==> src/rtl/branch_stats_pkg.sv <==
// rtl/branch_stats_pkg.sv - register map, CTRL bit positions and helpers for branch statistics
package branch_stats_pkg;

  // Word index of each Wishbone-visible register (byte address bits [3:2])
  typedef enum logic [1:0] {
    REG_TOTAL   = 2'd0,
    REG_TAKEN   = 2'd1,
    REG_MISPRED = 2'd2,
    REG_CTRL    = 2'd3
  } reg_idx_e;

  // Bit positions inside the CTRL register
  localparam int CTRL_FREEZE = 0;
  localparam int CTRL_CLEAR  = 1;
  localparam int CTRL_OVF    = 2;

  // Number of set bits across the two retire lanes (0..2)
  function automatic logic [1:0] popcount2(input logic [1:0] lanes);
    return {1'b0, lanes[0]} + {1'b0, lanes[1]};
  endfunction

endpackage

==> src/rtl/branch_stat_cnt.sv <==
// rtl/branch_stat_cnt.sv - one event counter with 0..2 increment, clear and overflow pulse
module branch_stat_cnt
  import branch_stats_pkg::*;
#(
  parameter int WIDTH    = 32,
  parameter bit SATURATE = 1'b1
) (
  input  logic             clk,
  input  logic             rstn,
  input  logic [1:0]       inc,
  input  logic             en,
  input  logic             clr,
  output logic [WIDTH-1:0] count,
  output logic             ovf
);

  logic [WIDTH:0]   sum;
  logic [WIDTH-1:0] next_count;
  logic             carry;

  // Sum in WIDTH+1 bits so the carry-out flags overflow; clamp or wrap on carry
  always_comb begin
    sum        = {1'b0, count} + {{(WIDTH-1){1'b0}}, inc};
    carry      = sum[WIDTH];
    next_count = sum[WIDTH-1:0];
    if (carry && SATURATE) begin
      next_count = {WIDTH{1'b1}};
    end
    // A clear on the same edge discards the increment, so it cannot overflow either
    ovf = en & ~clr & carry;
  end

  // Counter register: clear wins over a same-edge increment; hold when disabled
  always_ff @(posedge clk or negedge rstn) begin
    if (!rstn) begin
      count <= '0;
    end else if (clr) begin
      count <= '0;
    end else if (en && (inc != 2'd0)) begin
      count <= next_count;
    end
  end

endmodule

==> src/rtl/branch_stats_counter.sv <==
// rtl/branch_stats_counter.sv - retired/taken/mispredicted branch counters with Wishbone access
module branch_stats_counter
  import branch_stats_pkg::*;
#(
  parameter int WIDTH    = 32,
  parameter bit SATURATE = 1'b1
) (
  input  logic             clk,
  input  logic             rstn,
  input  logic [1:0]       i_br_valid,
  input  logic [1:0]       i_br_taken,
  input  logic [1:0]       i_br_mispred,
  input  logic [1:0]       i_wb_adr,
  input  logic [31:0]      i_wb_dat,
  input  logic             i_wb_we,
  input  logic             i_wb_cyc,
  input  logic             i_wb_stb,
  output logic [31:0]      o_wb_rdt,
  output logic             o_wb_ack,
  output logic [WIDTH-1:0] o_branches_counter,
  output logic [WIDTH-1:0] o_branches_taken_counter
);

  logic [1:0]       valid_q;
  logic [1:0]       taken_q;
  logic [1:0]       mispred_q;
  logic             freeze;
  logic             ovf_flag;
  logic             req;
  logic             wr_ctrl;
  logic             clear;
  logic             ovf_w1c;
  logic             ovf_any;
  logic             ovf_total;
  logic             ovf_taken;
  logic             ovf_mispred;
  logic [WIDTH-1:0] total_cnt;
  logic [WIDTH-1:0] taken_cnt;
  logic [WIDTH-1:0] mispred_cnt;
  logic [31:0]      read_data;
  logic             unused_wb_dat;

  assign unused_wb_dat = ^i_wb_dat[31:3];

  // A new request is accepted only while no ack is outstanding
  assign req     = i_wb_cyc & i_wb_stb & ~o_wb_ack;
  assign wr_ctrl = req & i_wb_we & (i_wb_adr == REG_CTRL);
  assign clear   = wr_ctrl & i_wb_dat[CTRL_CLEAR];
  assign ovf_w1c = wr_ctrl & i_wb_dat[CTRL_OVF];
  assign ovf_any = ovf_total | ovf_taken | ovf_mispred;

  // Stage 1: capture retire lanes every cycle, masking qualifiers with valid
  always_ff @(posedge clk or negedge rstn) begin
    if (!rstn) begin
      valid_q   <= 2'b00;
      taken_q   <= 2'b00;
      mispred_q <= 2'b00;
    end else begin
      valid_q   <= i_br_valid;
      taken_q   <= i_br_taken & i_br_valid;
      mispred_q <= i_br_mispred & i_br_valid;
    end
  end

  // Stage 2: three counters, gated by FREEZE and zeroed by CLEAR
  branch_stat_cnt #(.WIDTH(WIDTH), .SATURATE(SATURATE)) u_total (
    .clk   (clk),
    .rstn  (rstn),
    .inc   (popcount2(valid_q)),
    .en    (~freeze),
    .clr   (clear),
    .count (total_cnt),
    .ovf   (ovf_total)
  );

  branch_stat_cnt #(.WIDTH(WIDTH), .SATURATE(SATURATE)) u_taken (
    .clk   (clk),
    .rstn  (rstn),
    .inc   (popcount2(taken_q)),
    .en    (~freeze),
    .clr   (clear),
    .count (taken_cnt),
    .ovf   (ovf_taken)
  );

  branch_stat_cnt #(.WIDTH(WIDTH), .SATURATE(SATURATE)) u_mispred (
    .clk   (clk),
    .rstn  (rstn),
    .inc   (popcount2(mispred_q)),
    .en    (~freeze),
    .clr   (clear),
    .count (mispred_cnt),
    .ovf   (ovf_mispred)
  );

  // CTRL register: FREEZE follows writes; OVF is sticky, set beats W1C, CLEAR beats both
  always_ff @(posedge clk or negedge rstn) begin
    if (!rstn) begin
      freeze   <= 1'b0;
      ovf_flag <= 1'b0;
    end else begin
      if (wr_ctrl) begin
        freeze <= i_wb_dat[CTRL_FREEZE];
      end
      if (clear) begin
        ovf_flag <= 1'b0;
      end else if (ovf_any) begin
        ovf_flag <= 1'b1;
      end else if (ovf_w1c) begin
        ovf_flag <= 1'b0;
      end
    end
  end

  // Read mux; CLEAR is self-clearing so its bit always reads back as 0
  always_comb begin
    read_data = 32'd0;
    case (reg_idx_e'(i_wb_adr))
      REG_TOTAL:   read_data = 32'(total_cnt);
      REG_TAKEN:   read_data = 32'(taken_cnt);
      REG_MISPRED: read_data = 32'(mispred_cnt);
      REG_CTRL: begin
        read_data[CTRL_FREEZE] = freeze;
        read_data[CTRL_OVF]    = ovf_flag;
      end
      default:     read_data = 32'd0;
    endcase
  end

  // Bus response: one-cycle ack after the request edge, read data sampled on that edge
  always_ff @(posedge clk or negedge rstn) begin
    if (!rstn) begin
      o_wb_ack <= 1'b0;
      o_wb_rdt <= 32'd0;
    end else begin
      o_wb_ack <= req;
      if (req) begin
        o_wb_rdt <= read_data;
      end
    end
  end

  assign o_branches_counter       = total_cnt;
  assign o_branches_taken_counter = taken_cnt;

endmodule

==> config.mk <==
export PLATFORM = asap7
export DESIGN_NAME = branch_stats_counter
export DESIGN_NICKNAME = d
export VERILOG_FILES = /design/src/rtl/branch_stats_pkg.sv /design/src/rtl/branch_stat_cnt.sv /design/src/rtl/branch_stats_counter.sv
export SDC_FILE = /design/constraint.sdc
export NUM_CORES = 1
export LEC_CHECK = 0
export ABC_AREA = 1
export BUFFER_PORTS_ARGS = -buffer_cell BUFx4_ASAP7_75t_R
export CAP_MARGIN = 10
export CORE_MARGIN = 0.75
export CORE_UTILIZATION = 45
export CORNER = TC
export CTS_CLUSTER_SIZE = 8
export DETAILED_ROUTE_END_ITERATION = 6
export GPL_TIMING_DRIVEN = 0
export PLACE_DENSITY = 0.64
export SLEW_MARGIN = 30
export SYNTH_ARGS = -nofsm -noshare
export SYNTH_HDL_FRONTEND = slang
export SYNTH_SLANG_ARGS = --single-unit
==> constraint.sdc <==
# times in ps, capacitances in fF
create_clock -name clk -period 1055 [get_ports clk]
set_input_delay 158.25 -clock clk [delete_from_list [all_inputs] [get_ports clk]]
set_output_delay 158.25 -clock clk [all_outputs]
set_load 5 [all_outputs]
# Yosys cells after proc, flatten, opt, wreduce, memory -nomap -nowiden

Cells that the tools add are included.
Widths: inputs -> output; s select.

Register bits: 137
Input port bits: 45
Output and inout bits: 97
Word-level logic and storage cells: 63

Add/sub/neg operators: 6
Eq/ne operators: 3
Mux-type cells: 16
Bitwise operators: 17
Reduce and logical (&&, ||, !) cells: 11

Operator list:

| operator           | count |
|---|---|
| $mux 32            | 9 |
| $add 32x2->33      | 3 |
| $pmux 29 s3        | 1 |
| $reduce_bool 2->1  | 6 |
| $and 1x1->1        | 10 |
| $pmux 1 s4         | 2 |
| $add 1x1->2        | 3 |
| $and 2x2->2        | 2 |
| $eq 2x2->1 const B | 2 |
| $logic_and 1x1->1  | 3 |
| $mux 1             | 3 |
| $not 1->1          | 3 |
| $pmux 1 s3         | 1 |
| $reduce_bool 3->1  | 1 |
| $eq 2x1->1 const B | 1 |
| $logic_not 2->1    | 1 |
| $or 1x1->1         | 2 |

# Longest topological paths before layout

Gate-level depths: netlist of the first run.

Depth in word-level cells: 12
Gate-level depth with buffers: 12
Depth with buffers taken out: 11

# Hierarchy

Synthesis of the first run repeated with hierarchy kept, for this count alone.

Cell total of the unflattened synthesis: 1342
Area total of the unflattened synthesis: 165.352 um^2

By module, submodules not included:

| module               | times used | cells each | area each (um^2) | sequential area each (um^2) |
|---|---|---|---|---|
| branch_stat_cnt      | 3          | 349        | 42.209           | 12.131 |
| branch_stats_counter | 1          | 295        | 38.724           | 15.542 |

# Worst setup path before layout of the first run

OpenSTA, ideal clock, no wires.

Path kind: input port to flip-flop
From: input port i_wb_stb
To: register u_mispred.count[22]
Setup time: 28.4 ps
Data arrival time: 353.2 ps
Data required time: 1026.6 ps
Slack: 673.4 ps
Stages: 8
Path buffers: 2
Cells stage by stage: AND3x1 > BUFx6f > NAND2x2 > NOR2x2 > NOR2x1 > INVx4 > BUFx12f > OAI22x1

Longest elaborated chain between the ends: 6
Elaborated cells between the ends (all ways): 7
Those cells by class: mux: 1; bitwise: 5; reduce/logical: 1

RTL lines:

| what                                                | line                       | text |
|---|---|---|
| start, declared                                     | branch_stats_counter.sv:17 | `input logic i_wb_stb,` |
| $and 1x1->1 * (2 in series)                         | branch_stats_counter.sv:46 | `assign req = i_wb_cyc & i_wb_stb & ~o_wb_ack;` |
| $and 1x1->1 * (2 in series)                         | branch_stats_counter.sv:47 | `assign wr_ctrl = req & i_wb_we & (i_wb_adr == REG_CTRL);` |
| $and 1x1->1 *                                       | branch_stats_counter.sv:48 | `assign clear = wr_ctrl & i_wb_dat[CTRL_CLEAR];` |
| $mux 32 / $reduce_bool 2->1 (equally long branches) | -                          |  |
| end signal, assigned                                | branch_stat_cnt.sv:40      | `count <= next_count;` |
| end, declared                                       | branch_stat_cnt.sv:13      | `output logic [WIDTH-1:0] count,` |

Every way passes the cells marked *; elsewhere a longest branch is shown, timed or not.
A chain may end at the register's enable or synchronous reset.

# Worst setup path in the final report of the first run

From: register u_total.count[20]
To: output port o_branches_counter[20]

RTL lines:

| what                   | line                       | text |
|---|---|---|
| start, declared        | branch_stat_cnt.sv:13      |  |
| start signal, assigned | branch_stat_cnt.sv:40      |  |
| end, declared          | branch_stats_counter.sv:20 | `output logic [WIDTH-1:0] o_branches_counter,` |

No word-level cell between the ends.

==> impl_metrics.py, run 1 <==
metrics = {
    "setup_path": {
        "start_kind": "flop",
        "criticalPathCategory": "reg2out",
        "required_ps": 897,
        "critPathArrivalTime_ps": 255,
        "crit_fanout": 4,
        "rr_endpoint": "u_mispred.count[21]",
        "crit_start": "u_total.count[20]",
        "r2r_slack_ps": 670,
        "reg2reg_depth": 10,
        "cp-end-kind": "output pin",
        "r2r-start": "u_mispred.count[0]",
        "crit_path_end": "o_branches_counter[20]",
    },
    "drt": {
        "drt_wl_total_um": 4010,
        "vias_per_cell": 7.32,
        "antenna_left": 0,
        "drc": 0,
        "wl_per_cell_um": 2.54,
        "drtIter0Drc": 246,
        "vias": 11555,
        "firstDrtPassIters": 4,
    },
    "final_layout": {
        "multi_input_comb_area_um2": 87.9,
        "finish.instance_area_um2": 181,
        "areaGrowthSynthToFinish_pct": 18.0,
        "seq_area_um2": 51.9,
        "fillers": 1875,
        "fin_cells": 1578,
        "nNetsFinal": 1478,
        "diodes": 0,
        "drive_gt1_share_pct": 25.0,
        "fin_util_pct": 53.4,
    },
    "placement": {
        "hpwl_um": 3230,
        "globalplace.congestion": 0.584,
        "post_dp_cell_area_um2": 175,
        "dp.cells": 1547,
        "pre_cts_slack_ps": 610,
        "io_buffers": 112,
    },
    "cts": {
        "post_cts_resized": 0,
        "clockRootBuffer": "BUFx4",
        "clk_latency_ps": 89,
        "postCtsSetupRepairBufs": 0,
        "cts_made_buffers": 17,
        "cts_buffer_depth": 2,
        "clk_pin_slew_ps": 18,
        "cts_tree": "done",
        "htree_num_levels": 4,
        "hold_buffers": 0,
        "cts.sinks": 137,
    },
    "die": {
        "die_x_um": 19.9,
        "initial_utilization_pct": 45.3,
        "fp.dieH_um": 19.9,
        "io_pins": 142,
        "core_area_um2": 338,
        "rows": 68,
        "design.die.area_um2": 398,
    },
    "synthesis": {
        "synth_seq_cells": 137,
        "yosys.area_share.simple_pct": 29.5,
        "syn_area_per_cell_um2": 0.132,
        "synthTopCellsByArea": "DFFASRHQNx1 34%, NOR2x1 9.7%, NAND2x1 7.3%",
        "synth_seq_area_share_pct": 33.9,
        "synthAdderAreaFrac_pct": 0.400,
        "synthDistinctLibCells": 38,
        "synthesis.area_um2": 153,
        "synth_top_area_share_pct": 33.9,
        "synth_top_area_cell": "DFFASRHQNx1",
        "synth_compound_area_share_pct": 23.6,
        "synth_comb_area_leader": "simple AND/OR/NAND/NOR gates",
        "yosysWarnings": 1,
        "synth_xor_xnor_area_share_pct": 3.98,
        "async_reset_ff_share_pct": 100,
        "synth_cells": 1161,
        "synth-main-ff-cell": "DFFASRHQNx1",
    },
    "grt": {
        "grtUsagem3_pct": 25.8,
        "grt_use_m2_pct": 30.1,
        "m4_usage_pct": 2.75,
        "grt_max_degree": 59,
        "grt_busiest_layer": "M2",
        "grt_overflow": 0,
        "grt_use_total_pct": 12.5,
        "grt_pass1_vias": 10239,
        "grt_pass1_wl_um": 5930,
    },
    "power": {
        "powerDensity_nw_per_um2": 4580,
        "worst_ir_drop_vdd_mv": 1.40,
        "leakage_nw": 138,
        "total_power_uw": 826,
    },
    "sta": {
        "final_max_slew_viol_count": 0,
        "finalSetupViolations": 0,
        "fmax_mhz": 2420,
        "worst_slew_pin_slew_ps": 109,
        "min_period_ps": 413,
        "slew_headroom_pct": 66.0,
        "period_share_pct": 39.2,
        "skew_ps": 7.24,
        "finalSetupTns_ps": 0,
        "fin_ws_ps": 642,
        "rsz0062_at_grt": "no",
        "fin_hold_ws_ps": 55.6,
        "final_hold_viol_count": 0,
    },
    "worst_hold_path": {
        "hold_path.class": "reg2reg",
        "min_from": "ovf_flag",
    },
    "run_status": {
        "status": "finished clean",
    },
    "run": {
        "drv_cap": 0,
    },
}
==> cell families after synthesis <==
group,after synthesis
buffers and inverters,220
and+or+nand+nor,462
xor gates and xnor gates,38
adders and majority gates,3
AOI/OAI and AO/OA,300
other,1
DFF,137
==> layout make-up <==
| class | instances | area share, % |
|---|---|---|
| Tap cell | 136 | 2.20 |
| Inverter | 178 | 4.53 |
| Tie cell | 137 | 3.32 |
| Buffer | 42 | 2.76 |
| Multi-Input combinational cell | 803 | 48.7 |
| Clock inverter | 8 | 0.380 |
| Clock buffer | 23 | 2.51 |
| Timing Repair Buffer | 114 | 6.84 |
| Sequential cell | 137 | 28.8 |
==> worst min-delay path by stage <==
| stage | end | cells past startpoint |
|---|---|---|
| 2_1_floorplan | ovf_flag | 1 |
| 3_3_place_gp | ovf_flag | 1 |
| 3_5_place_dp | ovf_flag | 1 |
| 4_1_cts | ovf_flag | 1 |
| 5_1_grt | ovf_flag | 1 |
| 6_report | ovf_flag | 1 |
==> power breakdown <==
group	switching, mW	leakage (nW)	internal (mW)
Clock	0.0670	7.53	0.0918
Combinational	0.243	109	0.166
Sequential	0.0645	21.7	0.194
==> critical path, cell delays in order (launching register included) <==
cell and delay [ps]:
DFFASRHQNx1 80, INVx1 44, BUFx4 43
==> cells in the mapped netlist (2+ instances only) <==
| library cell | instances |
|---|---|
| NOR2x1 | 170 |
| INVx1 | 160 |
| DFFASRHQNx1 | 137 |
| NAND2x1 | 128 |
| OAI21x1 | 78 |
| AO21x1 | 59 |
| AND2x2 | 51 |
| OAI22x1 | 51 |
| AOI21x1 | 39 |
| XOR2x2 | 37 |
| OA22x2 | 30 |
| NAND3x1 | 27 |
| AO22x1 | 25 |
| AND3x1 | 20 |
| BUFx2 | 16 |
| NOR3x1 | 15 |
| NOR2x2 | 14 |
| INVx2 | 13 |
| BUFx6f | 11 |
| OR3x1 | 10 |
| BUFx3 | 9 |
| OA21x2 | 9 |
| AOI22x1 | 8 |
| AND4x1 | 7 |
| NAND2x2 | 7 |
| OR4x1 | 7 |
| BUFx12f | 5 |
| AND2x4 | 3 |
| FAx1 | 3 |
| INVx3 | 2 |
| INVx4 | 2 |
| OR2x2 | 2 |
==> cells in the final DEF (no fill, tap or decap), types with 15 or more instances in the layout <==
master | synthesis | layout
NAND3x1 | 27 | 27
AND2x2 | 51 | 51
AO21x1 | 59 | 59
AO22x1 | 25 | 25
OAI21x1 | 78 | 78
NOR3x1 | 15 | 15
AND3x1 | 20 | 20
AOI21x1 | 39 | 39
BUFx4 | 0 | 112
OA22x2 | 30 | 30
TIEHIx1 | 1 | 137
BUFx10 | 0 | 20
DFFASRHQNx1 | 137 | 137
BUFx2 | 16 | 16
NOR2x1 | 170 | 170
OAI22x1 | 51 | 51
INVx1 | 160 | 160
XOR2x2 | 37 | 37
NAND2x1 | 128 | 128
==> registers in the layout (all words and copies together) (netlist names) <==
signal and count:
mispred_q 2, o_wb_ack 1, u_total.count 32, taken_q 2, u_taken.count 32, valid_q 2
ovf_flag 1, u_mispred.count 32, o_wb_rdt 32, freeze 1
==> routing by layer <==
metal | routed length [um] | up-vias
M1 | - | 4184
M2 | 1530 | 6611
M3 | 2010 | 671
M4 | 411 | 89
M5 | 68 | 0
M6 | 0 | 0
M7 | 0 | -
Note: power is estimated with default switching activity, not from simulation.
==> inputs of run 2 (changes only) <==
--- a/config.mk
+++ b/config.mk
@@ -5,7 +5,7 @@
 export SDC_FILE = /design/constraint.sdc
 export NUM_CORES = 1
 export LEC_CHECK = 0
-export ABC_AREA = 1
+export ABC_AREA = 0
 export BUFFER_PORTS_ARGS = -buffer_cell BUFx4_ASAP7_75t_R
 export CAP_MARGIN = 10
 export CORE_MARGIN = 0.75
@@ -14,7 +14,7 @@
 export CTS_CLUSTER_SIZE = 8
 export DETAILED_ROUTE_END_ITERATION = 6
 export GPL_TIMING_DRIVEN = 0
-export PLACE_DENSITY = 0.64
+export PLACE_DENSITY = 0.65
 export SLEW_MARGIN = 30
 export SYNTH_ARGS = -nofsm -noshare
 export SYNTH_HDL_FRONTEND = slang
==> constraint.sdc (replaced) <==
# times in ps, capacitances in fF
create_clock -name clk -period 401 [get_ports clk]
set_input_delay 60.15 -clock clk [delete_from_list [all_inputs] [get_ports clk]]
set_output_delay 60.15 -clock clk [all_outputs]
set_load 5 [all_outputs]
==> impl_metrics.py, run 2 <==
metrics = {
    "run_status": {
        "status": "finished, violations left",
        "violations": "setup timing",
    },
    "setup_path": {
        "max_stage_delay_ps": 77,
        "criticalPathCategory": "reg2reg",
        "start_kind": "flop",
        "cp-end-kind": "flop",
        "required_ps": 467,
        "critPathArrivalTime_ps": 468,
        "r2r-start": "taken_q[1]",
        "path_cells": "FAx1, BUFx3, INVx2, OR5x1, OR4x2, BUFx6f, OR3x1, OR4x1, AOI21x1",
        "critical-path-slowest-cell": "DFFASRHQNx1",
        "crit_start": "taken_q[1]",
        "crit_fanout": 6,
    },
    "die": {
        "fp.dieH_um": 18.0,
        "initial_utilization_pct": 45.9,
        "die_x_um": 18.0,
        "design.die.area_um2": 323,
        "io_pins": 142,
        "rows": 60,
        "core_area_um2": 266,
    },
    "grt": {
        "grt_max_degree": 56,
        "grtUsagem3_pct": 24.3,
        "grt_overflow": 0,
        "grt_pass1_wl_um": 4930,
        "grt_use_m2_pct": 30.9,
        "grt_use_total_pct": 12.2,
        "m4_usage_pct": 2.31,
        "grt_pass1_vias": 8843,
        "grt_busiest_layer": "M2",
    },
    "cts": {
        "cts_tree": "done",
        "cts_buffer_depth": 2,
        "cts_made_buffers": 17,
        "clockRootBuffer": "BUFx4",
        "htree_num_levels": 4,
        "cts.sinks": 137,
        "clk_latency_ps": 87,
        "clk_pin_slew_ps": 17,
    },
    "drt": {
        "wl_m2_um": 1260,
        "drtIter0Drc": 269,
        "drc": 0,
        "antenna_left": 0,
        "drt_wl_total_um": 3290,
        "vias_per_cell": 7.71,
        "vias": 10313,
        "wl_per_cell_um": 2.46,
        "m3_length_um": 1590,
        "wl_m4_um": 359,
        "firstDrtPassIters": 6,
    },
    "placement": {
        "globalplace.congestion": 0.573,
        "hpwl_um": 2460,
        "pre_cts_slack_ps": -37.0,
        "io_buffers": 111,
    },
    "sta": {
        "fmax_mhz": 2490,
        "rsz0062_at_grt": "yes",
        "skew_ps": 7.67,
        "slew_headroom_pct": 49.3,
        "worst_slew_pin_slew_ps": 162,
        "final_hold_viol_count": 0,
        "fin_ws_ps": -0.0263,
        "finalSetupViolations": 1,
        "period_share_pct": 100,
        "min_period_ps": 401,
        "fin_hold_ws_ps": 3.36,
        "final_max_slew_viol_count": 0,
    },
    "synthesis": {
        "yosysMostFrequentCell": "DFFASRHQNx1",
        "synth_top_area_share_pct": 42.6,
        "yosysWarnings": 1,
        "synth_cells": 905,
        "synth-main-ff-cell": "DFFASRHQNx1",
        "syn_area_per_cell_um2": 0.135,
        "synth_top_area_cell": "DFFASRHQNx1",
        "synth_seq_cells": 137,
        "synthTopCellsByArea": "DFFASRHQNx1 43%, OA211x2 8.8%, OR3x1 7.9%",
        "synth_common_cells": "137 x DFFASRHQNx1, 121 x INVx1, 110 x OR3x1",
        "synth_seq_area_share_pct": 42.6,
        "async_reset_ff_share_pct": 100,
        "synthesis.area_um2": 122,
        "synthDistinctLibCells": 36,
    },
    "final_layout": {
        "diodes": 0,
        "fillers": 1540,
        "layout_common_cells": "137 x DFFASRHQNx1, 137 x TIEHIx1, 121 x INVx1",
        "areaGrowthSynthToFinish_pct": 24.4,
        "nNetsFinal": 1253,
        "drive_gt1_share_pct": 35.0,
    },
    "power": {
        "powerDensity_nw_per_um2": 7880,
        "worst_ir_drop_vdd_mv": 4.54,
        "leakage_nw": 122,
    },
    "worst_hold_path": {
        "hold_path.class": "in2async",
    },
    "run": {
        "drv_cap": 0,
    },
}
-- run 2: cell count changes after synthesis, moves of 25 or more --
cell     previous run  this run
AO22x1             25         0
BUFx2              16        50
INVx1             160       121
NAND2x1           128        27
NAND3x1            27         2
NOR2x1            170        10
OA211x2             1        92
OA22x2             30         0
OAI21x1            78        33
OAI22x1            51         0
OR2x2               2        32
OR3x1              10       110
OR4x1               7        43
XOR2x2             37         0
-- run 2: cell type report --
cell class	count	area, um2	area share (%)
clock buffers	21	4.05	2.67
inverters	122	5.35	3.53
tie cells	137	5.99	3.95
multi-input cells	584	60.1	39.6
flip-flops and latches	137	51.9	34.2
clock inverters	11	1.05	0.692
plain buffers	59	4.69	3.09
well taps	120	3.50	2.31
repair buffers	147	15.1	9.96
-- run 2: final timing paths --
path / slack, ps / cells past startpoint / to
setup / recovery: -0.03 / 9 / u_taken.count[31]
hold / removal: 3 / 3 / u_total.count[26]
setup reg to reg: -0.03 / 9 / u_taken.count[31]
hold reg to reg: 58 / 1 / o_wb_rdt[5]
max in group asynchronous: 312 / 4 / o_wb_rdt[8]
min in group clk: 5 / 2 / freeze
-- run 2: cells by family (layout without fill, tap and decap cells) --
family / Yosys count / in the layout / synth area share, %
AOI/OAI and AO/OA: 260 / 260 / 23.9
buffers and inverters: 183 / 360 / 8.33
DFF: 137 / 137 / 42.6
adders and majority gates: 4 / 4 / 0.609
other: 1 / 137 / 0.0359
and+or+nand+nor: 320 / 320 / 24.6
-- run 2: critical path: cells and delay by family, from the launching register on --
kind / cells / cell delay [ps]
and+or+nand+nor: 4 / 193
DFF: 1 / 77
buffers and inverters: 3 / 64
adders and majority gates: 1 / 31
AOI/OAI and AO/OA: 1 / 13
-- run 2: repair_timing --
item | in CTS | in global routing
setup buffers | 8 | 14
hold buffers | 7 | 3
resized for setup | 5 | 2
endpoints found under the hold margin | 40 | 3
gates cloned | 2 | 0
setup endpoints to repair | 39 | 42
pin swaps | 6 | 21
-- run 2: layer usage --
metal / share of wire (%) / vias to the layer above
M1: - / 3677
M2: 38 / 5718
M3: 48 / 827
M4: 11 / 85
M5: 1.9 / 6
M6: 0.24 / 0
M7: 0 / -
-- run 2: power by group --
part / leakage, nW / internal [mW] / switching [mW]
logic: 92.6 / 0.169 / 0.211
clock network: 7.30 / 0.223 / 0.180
registers: 21.6 / 0.350 / 0.0639
-- run 2: metrics by stage --
step,TNS (ps),cell area (um2),power (mW),instances,utilization (%)
6_report,-0.0263,152,1.20,1338,57.1
2_1_floorplan,0,128,0.659,1041,-
3_5_place_dp,-782,144,0.781,1274,54.0
3_3_place_gp,-769,143,0.775,1272,53.7
5_1_grt,-39.6,152,1.23,1338,57.1
4_1_cts,0,150,1.19,1323,56.5
